===== src/rtl/ddr_burst_arbiter.sv =====
// ddr_burst_arbiter
//   Shares one DDR burst port between NUM_REQ requesters. Round-robin
//   arbitration at burst granularity, one controller command per grant, and
//   the grant is held until the controller reports the burst finished.
//   A zero-length burst completes without reaching the controller, and a
//   burst that does not finish within TIMEOUT cycles sets a sticky error.
//
// Ports
//   clk, rst                 clock, synchronous active-high reset
//   req_rd / req_wr          per-requester read / write burst requests (level)
//   req_*_addr, req_*_len    packed per-requester burst address / length
//   req_wr_data              packed per-requester write data
//   grant                    one-hot current owner
//   req_wr_data_req          write-data pop strobe, owner only
//   req_rd_data              read data, broadcast
//   req_rd_data_valid        read-data strobe, owner only
//   req_done                 one-cycle completion pulse to the owner
//   mem_*                    DDR controller burst interface
//   init_calib_complete      DDR calibration done; gates arbitration
//   timeout_err              sticky hung-burst flag
module ddr_burst_arbiter #(
   parameter int NUM_REQ        = 3,
   parameter int DDR_DATA_WIDTH = 128,
   parameter int DDR_ADDR_WIDTH = 28,
   parameter int TIMEOUT        = 4096
) (
   input  logic                               clk,
   input  logic                               rst,
   input  logic [NUM_REQ-1:0]                 req_rd,
   input  logic [NUM_REQ-1:0]                 req_wr,
   input  logic [NUM_REQ*DDR_ADDR_WIDTH-1:0]  req_rd_addr,
   input  logic [NUM_REQ*DDR_ADDR_WIDTH-1:0]  req_wr_addr,
   input  logic [NUM_REQ*10-1:0]              req_rd_len,
   input  logic [NUM_REQ*10-1:0]              req_wr_len,
   input  logic [NUM_REQ*DDR_DATA_WIDTH-1:0]  req_wr_data,
   output logic [NUM_REQ-1:0]                 grant,
   output logic [NUM_REQ-1:0]                 req_wr_data_req,
   output logic [DDR_DATA_WIDTH-1:0]          req_rd_data,
   output logic [NUM_REQ-1:0]                 req_rd_data_valid,
   output logic [NUM_REQ-1:0]                 req_done,
   output logic                               mem_rd_burst_req,
   output logic                               mem_wr_burst_req,
   output logic [DDR_ADDR_WIDTH-1:0]          mem_rd_burst_addr,
   output logic [DDR_ADDR_WIDTH-1:0]          mem_wr_burst_addr,
   output logic [9:0]                         mem_rd_burst_len,
   output logic [9:0]                         mem_wr_burst_len,
   output logic [DDR_DATA_WIDTH-1:0]          mem_wr_burst_data,
   input  logic                               mem_wr_burst_data_req,
   input  logic [DDR_DATA_WIDTH-1:0]          mem_rd_burst_data,
   input  logic                               mem_rd_burst_data_valid,
   input  logic                               mem_burst_finish,
   input  logic                               init_calib_complete,
   output logic                               timeout_err
);

   localparam int PW = $clog2(NUM_REQ);
   localparam int TW = $clog2(TIMEOUT + 1);

   typedef enum logic [1:0] {IDLE, ISSUE, BUSY, DONE} state_t;

   state_t                    state, state_nxt;
   logic [PW-1:0]             rr_ptr;
   logic [TW-1:0]             timer;
   logic                      dir_rd;
   logic [DDR_ADDR_WIDTH-1:0] addr_q;
   logic [9:0]                len_q;

   logic                      win_valid;
   logic [PW-1:0]             win_idx;
   logic                      win_rd;
   logic [DDR_ADDR_WIDTH-1:0] win_addr;
   logic [9:0]                win_len;
   logic [PW:0]               cand;
   logic                      arb_go;
   logic                      timer_exp;

   // Round-robin search starting at rr_ptr; candidate index wraps modulo NUM_REQ.
   always_comb begin
      win_valid = 1'b0;
      win_idx   = '0;
      cand      = '0;
      for (int unsigned i = 0; i < NUM_REQ; i++) begin
         cand = {1'b0, rr_ptr} + (PW+1)'(i);
         if (cand >= (PW+1)'(NUM_REQ))
            cand = cand - (PW+1)'(NUM_REQ);
         if (!win_valid && (req_rd[cand[PW-1:0]] || req_wr[cand[PW-1:0]])) begin
            win_valid = 1'b1;
            win_idx   = cand[PW-1:0];
         end
      end
      // Read takes priority when the winner requests both directions.
      win_rd   = req_rd[win_idx];
      win_addr = win_rd ? req_rd_addr[win_idx*DDR_ADDR_WIDTH +: DDR_ADDR_WIDTH]
                        : req_wr_addr[win_idx*DDR_ADDR_WIDTH +: DDR_ADDR_WIDTH];
      win_len  = win_rd ? req_rd_len[win_idx*10 +: 10]
                        : req_wr_len[win_idx*10 +: 10];
   end

   assign arb_go    = init_calib_complete && win_valid;
   assign timer_exp = (timer == TW'(TIMEOUT - 1));

   always_comb begin
      state_nxt = state;
      case (state)
         IDLE:    if (arb_go) state_nxt = (win_len == '0) ? DONE : ISSUE;
         ISSUE:   state_nxt = BUSY;
         BUSY:    if (mem_burst_finish || timer_exp) state_nxt = DONE;
         DONE:    state_nxt = IDLE;
         default: state_nxt = IDLE;
      endcase
   end

   always_ff @(posedge clk) begin
      if (rst) begin
         state       <= IDLE;
         rr_ptr      <= '0;
         timer       <= '0;
         grant       <= '0;
         dir_rd      <= 1'b0;
         addr_q      <= '0;
         len_q       <= '0;
         timeout_err <= 1'b0;
      end else begin
         state <= state_nxt;
         case (state)
            IDLE: begin
               if (arb_go) begin
                  grant  <= NUM_REQ'(1) << win_idx;
                  rr_ptr <= (win_idx == PW'(NUM_REQ - 1)) ? '0 : win_idx + 1'b1;
                  dir_rd <= win_rd;
                  addr_q <= win_addr;
                  len_q  <= win_len;
               end
            end
            ISSUE: timer <= '0;
            BUSY: begin
               timer <= timer + 1'b1;
               if (timer_exp) timeout_err <= 1'b1;
            end
            DONE: grant <= '0;
            default: ;
         endcase
      end
   end

   // Owner data mux: grant is one-hot, so an AND-OR tree is sufficient.
   always_comb begin
      mem_wr_burst_data = '0;
      for (int unsigned i = 0; i < NUM_REQ; i++)
         if (grant[i]) mem_wr_burst_data = mem_wr_burst_data | req_wr_data[i*DDR_DATA_WIDTH +: DDR_DATA_WIDTH];
   end

   assign mem_rd_burst_req  = (state == ISSUE) &&  dir_rd;
   assign mem_wr_burst_req  = (state == ISSUE) && !dir_rd;
   assign mem_rd_burst_addr = addr_q;
   assign mem_wr_burst_addr = addr_q;
   assign mem_rd_burst_len  = len_q;
   assign mem_wr_burst_len  = len_q;

   // Controller strobes only reach the owner, and only while a burst is in flight.
   assign req_wr_data_req   = (state == BUSY && mem_wr_burst_data_req)   ? grant : '0;
   assign req_rd_data_valid = (state == BUSY && mem_rd_burst_data_valid) ? grant : '0;
   assign req_rd_data       = (state == BUSY) ? mem_rd_burst_data : '0;
   assign req_done          = (state == DONE) ? grant : '0;

endmodule


===== config.mk =====
export PLATFORM = asap7
export DESIGN_NAME = ddr_burst_arbiter
export DESIGN_NICKNAME = d
export VERILOG_FILES = /design/src/rtl/ddr_burst_arbiter.sv
export SDC_FILE = /design/constraint.sdc
export NUM_CORES = 1
export LEC_CHECK = 0
export BUFFER_PORTS_ARGS = -buffer_cell BUFx2_ASAP7_75t_R
export CORE_AREA = 1 1 36.8 37
export CORNER = BC
export DETAILED_ROUTE_END_ITERATION = 7
export DIE_AREA = 0 0 37.8 38
export PLACE_DENSITY = 0.37
export SLEW_MARGIN = 40
export SYNTH_ARGS = -nofsm -noshare
export SYNTH_HDL_FRONTEND = slang
export SYNTH_SLANG_ARGS = --single-unit

===== constraint.sdc =====
# times in ps, capacitances in fF
create_clock -name clk -period 310 [get_ports clk]
set_input_delay 46.5 -clock clk [delete_from_list [all_inputs] [get_ports clk]]
set_output_delay 46.5 -clock clk [all_outputs]
set_load 2 [all_outputs]

[Word level (Yosys, flattened, before mapping)]
Index checks and enable logic that the tools add are counted.
Storage, ports and cells
  logic and storage cells: 100
  input port bits: 752
  register bits: 60
  output and inout port bits: 347
Operators by class
  add/sub/neg operators: 7
  muxes and demuxes: 40
  order comparisons: 7
  equality and inequality tests: 7
  shifts and indexed selects: 5
  bitwise operators: 2
  reductions and logical operators: 22
  multiply operators: 2
Operators by type and width (number)
  two-way mux 128 bit: 4
  OR 128 bit: 2
  indexed part select 84 x 8 -> 28 bit: 2
  indexed part select 30 x 7 -> 10 bit: 2
  two-way mux 28 bit: 1
  one-hot mux 13 bit (2 select lines): 1
  two-way mux 2 bit: 10
  binary-select mux 1 bit (select 2 bit): 7
  adder 13 x 1 -> 13 bit (second input constant): 1
  == test 13 x 12 -> 1 bit (second input constant): 1
  less-than comparator 2 x 3 -> 1 bit (second input constant): 4
  two-way mux 3 bit: 4
  zero test 10 bit: 1
  multiplier 2 x 3 -> 5 bit (second input constant): 2
  two-way mux 1 bit: 10
  two-way mux 10 bit: 1
  one-hot mux 2 bit (4 select lines): 1
  AND reduction 2 bit: 4
  logical AND 1 bit: 7
  == test 2 bit (second input constant): 3
  >= comparator 3 x 2 -> 1 bit (second input constant): 2
  one-hot mux 3 bit (2 select lines): 1
  subtractor 2 bit (second input constant): 3
  logical OR 1 bit: 4
  10 further kinds: 14

[Logic depth before layout (Yosys ltp)]
  word-level depth: 19
  mapped depth: 10
  gate-level depth less buffers: 8

[Least setup slack after synthesis]
Ideal clock, no wire load.
  kind: flip-flop to flip-flop
  start: register rr_ptr[0]
  end: register state[1]
  path buffers: 2
  data required time: 294.9 ps
  clock period less this slack: 261.1 ps
  arrival time: 246.1 ps
  stages on the path, launching flop included: 11
  setup time: 15.1 ps
  setup slack: 48.9 ps
  cell sequence: DFFHQNx1 -> INVx2 -> AO21x1 -> AO22x1 -> BUFx3 -> AO221x2 -> BUFx6f -> AOI221x1 -> OA31x2 -> AND5x1 -> AO22x2
Between the ends
  cells in the longest elaborated chain, start to end: 19
  elaborated cells on any way between the ends: 49
  those cells by class: 5 x add/sub; 1 x mul; 3 x order compare; 1 x eq/ne; 2 x shift; 27 x mux; 10 x reduce/logical
RTL lines
  start, declared: line 62  | logic [PW-1:0] rr_ptr;
  start signal, assigned: line 129  | rr_ptr <= (win_idx == PW'(NUM_REQ - 1)) ? '0 : win_idx + 1'b1;
  parallel branches: the longest is 19 deep, another holds multiplier 2 x 3 -> 5 bit
  end signal, assigned: line 124  | state <= state_nxt;
  end, declared: line 61  | state_t state, state_nxt;
Several ways; the timed one is not identified. The select of a mux whose other input is x is not followed.
A chain may end at the register's enable or synchronous reset.

[Worst setup path after layout]
  start: register rr_ptr[0]
  end: register addr_q[16], in the netlist mem_rd_burst_addr[16]
Between the ends
  cells in the longest elaborated chain, start to end: 15
  elaborated cells on any way between the ends: 44
  those cells by class: 5 x add/sub; 1 x mul; 3 x order compare; 2 x shift; 24 x mux; 9 x reduce/logical
RTL lines
  parallel branches: the longest is 15 deep, another holds multiplier 2 x 3 -> 5 bit
  end signal, assigned: line 131  | addr_q <= win_addr;
  end, declared: line 65  | logic [DDR_ADDR_WIDTH-1:0] addr_q;
Several ways; the timed one is not identified. The select of a mux whose other input is x is not followed.

==> reports/metrics.yaml <==
logic_synthesis:
  syn_nets: 1846
  yosysWarnings: 1
  synth_fa_ha_area_share_pct: 0
  synth_simple_gate_area_share_pct: 28.2
  syn-cell-area_sq_um: 121
  ys_seq_area_share_pct: 14.5
  synth_comb_area_leader: "compound AO/OA/AOI/OAI gates"
  dominantRegCellSynth: "DFFHQNx1"
  async_flop_share_pct: 0
  ys_types: 36
  postSynthCellCount: 1094
  yosys_register_bits: 60
  avgSynthCellArea_sq_um: 0.110
  synth-compound-area-share_pct: 44.3
  synth_xor_xnor_area_share_pct: 0.133
critical_path:
  cp_cell_sequence: "INVx2 -> AO21x1 -> AO22x1 -> BUFx3 -> NAND2x1 -> BUFx3 -> OA211x2 -> OA21x2"
  timing.critical_path.mode_cell: "BUFx3"
  crit_required_ps: 348
  critPathTopFamily: "compound AO/OA/AOI/OAI gates"
  path_class: "reg2reg"
  slowest_stage: "DFFHQNx1"
  crit_path_end_kind: "flip-flop"
  cpPeakStageDelay_ps: 48
  critPathMaxFanout: 29
  start_kind: "flip-flop"
  critical_path_buf_inv_count: 3
  arrival_ps: 326
timing:
  rsz0062_at_grt: "no"
  timing.fmax_ghz: 3.47
  final.min_clock_period_ps: 288
  skew_ps: 2.74
  tns_ps: 0
  slew_headroom_pct: 68.9
  worstMarginPinSlew_ps: 99.5
  setup_viol: 0
  finalHoldViolCount: 0
  final_max_slew_viol_count: 0
  post-route-period-util_pct: 92.9
  fin_ws_ps: 22.0
detailed_routing:
  vias_per_cell: 7.46
  drt_iter0_drc: 436
  postRouteAntennaNets: 0
  vias: 18064
  wl_per_cell_um: 5.54
  firstDrtPassIters: 4
  drc: 0
  drt-total-wl_um: 13400
floorplanning:
  die_w_um: 37.8
  die_h_um: 38
  num_rows: 133
  core_area_sq_mm: 0.00128
  dieArea_sq_mm: 0.00144
  io_pins: 1099
  initial_core_util_pct: 9.41
min_path:
  hold_class: "reg2reg"
global_routing:
  grt_max_degree: 67
  gr-total-overflow: 0
  grt_usage_pct: 10.6
  grt_pass1_vias: 16121
  grt_pass1_wl_um: 16400
finish:
  nets: 2837
  fin_cells: 2423
  drive_gt1_share_pct: 74.6
  area.growth.synth_to_final_pct: 70.6
  utilization_pct: 16.1
  antennaDiodeCount: 0
clock_tree:
  root_buffer: "BUFx8"
  post_cts.repair.setup_buffers: 0
  clk_latency_ps: 42
  htree_levels: 3
  hold_buffers: 0
  cts.reportedPaths.clkPinSlew_ps: 11
  cts_tree: "built"
  ctsResizeCount: 0
  cts_made_buffers: 9
  cts.sinks: 60
  cts_max_path_buffers: 2
placement:
  routabilityCongestion: 0.658
  dp_slack_ps: 19.1
  dpl.cell_count: 2407
  dp_hpwl_um: 12200
  port_buffers: 1098
pwr:
  power_density_mw_per_mm2: 9720
  peakVddDrop_mv: 2.73
  p_leak_nw: 134
run:
  maxCapViolations: 0
run_status:
  status: "completed"
## cells in the mapped netlist (14+ instances only)
cell type	instances	area, sq um
BUFx2	164	12.0
AND3x1	138	12.1
AO222x2	128	22.4
AND2x2	121	10.6
AO21x1	96	8.40
INVx1	66	2.89
OA21x2	63	6.43
DFFHQNx1	60	17.5
OR3x1	60	5.25
OA211x2	59	6.88
NAND2x1	36	3.15
AO221x1	19	2.77
AOI21x1	14	1.63
## report_power, final
part / total [mW] / switching, mW / internal (mW)
clock network: 0.338 / 0.128 / 0.210
logic: 1.31 / 0.627 / 0.679
registers: 0.359 / 0.0180 / 0.341
## layer usage
layer | global-route usage (%) | routed length, um | vias to the layer above | share of wire, %
M7 | 0 | 0 | - | 0
M6 | 0 | 2 | 0 | 0.015
M5 | 7.77 | 1720 | 8 | 13
M4 | 11.6 | 2830 | 654 | 21
M3 | 16.0 | 4690 | 1826 | 35
M2 | 18.4 | 4160 | 9396 | 31
M1 | - | - | 6180 | -
## final timing paths
path	slack, ps	endpoint	startpoint	depth (start not counted)
hold / removal	37	timeout_err	timeout_err	1
setup / recovery	22	mem_rd_burst_addr[16]	rr_ptr[0]	8
hold reg to reg	37	timeout_err	timeout_err	1
setup reg to reg	22	mem_rd_burst_addr[16]	rr_ptr[0]	8
## registers in the layout, summed over array words and instances (netlist names)
signal             flops
timeout_err            1
dir_rd                 1
rr_ptr                 2
state                  2
mem_rd_burst_len      10
mem_rd_burst_addr     28
timer                 13
grant                  3
## cells in the final DEF (no fill, tap or decap), drive strengths merged
master,n
AND2,122
AND3,138
AND4,4
AND5,2
AO21,96
AO22,7
AO221,20
AO222,128
AO32,2
AOI21,14
AOI211,4
AOI22,3
AOI221,5
BUF,1164
DFFHQN,60
INV,69
NAND2,36
NOR2,14
OA21,63
OA211,59
OA22,1
OA31,3
OAI21,6
OR2,3
OR3,60
OR4,6
XNOR2,1
## per-stage QoR
| stage | hold WS, ps | instance area, sq um | total power, mW |
|---|---|---|---|
| finish | 36.8 | 206 | 2.00 |
| global route | 37.9 | 206 | 2.08 |
| CTS | 37.1 | 206 | 2.02 |
| detailed placement | 36.8 | 204 | 1.68 |
| global placement | 36.6 | 204 | 1.69 |
| floorplan | 35.4 | 121 | 1.15 |
## area by class of cell
| type | count | area (sq um) |
|---|---|---|
| fill | 5756 | 1080 |
| multi-input combinational | 797 | 87.8 |
| timing repair buffer | 1150 | 85.5 |
| sequential | 60 | 17.5 |
| tap | 333 | 9.71 |
| inverter | 67 | 3.00 |
| clock buffer | 14 | 2.46 |
| clock inverter | 2 | 0.146 |
## kinds of logic after synthesis
kind of cell | Yosys count
XOR/XNOR | 1
AND/OR/NAND/NOR | 385
AO/OA/AOI/OAI | 411
flip-flops | 60
buffers and inverters | 237
No activity file was read; power rests on OpenSTA's default activity.
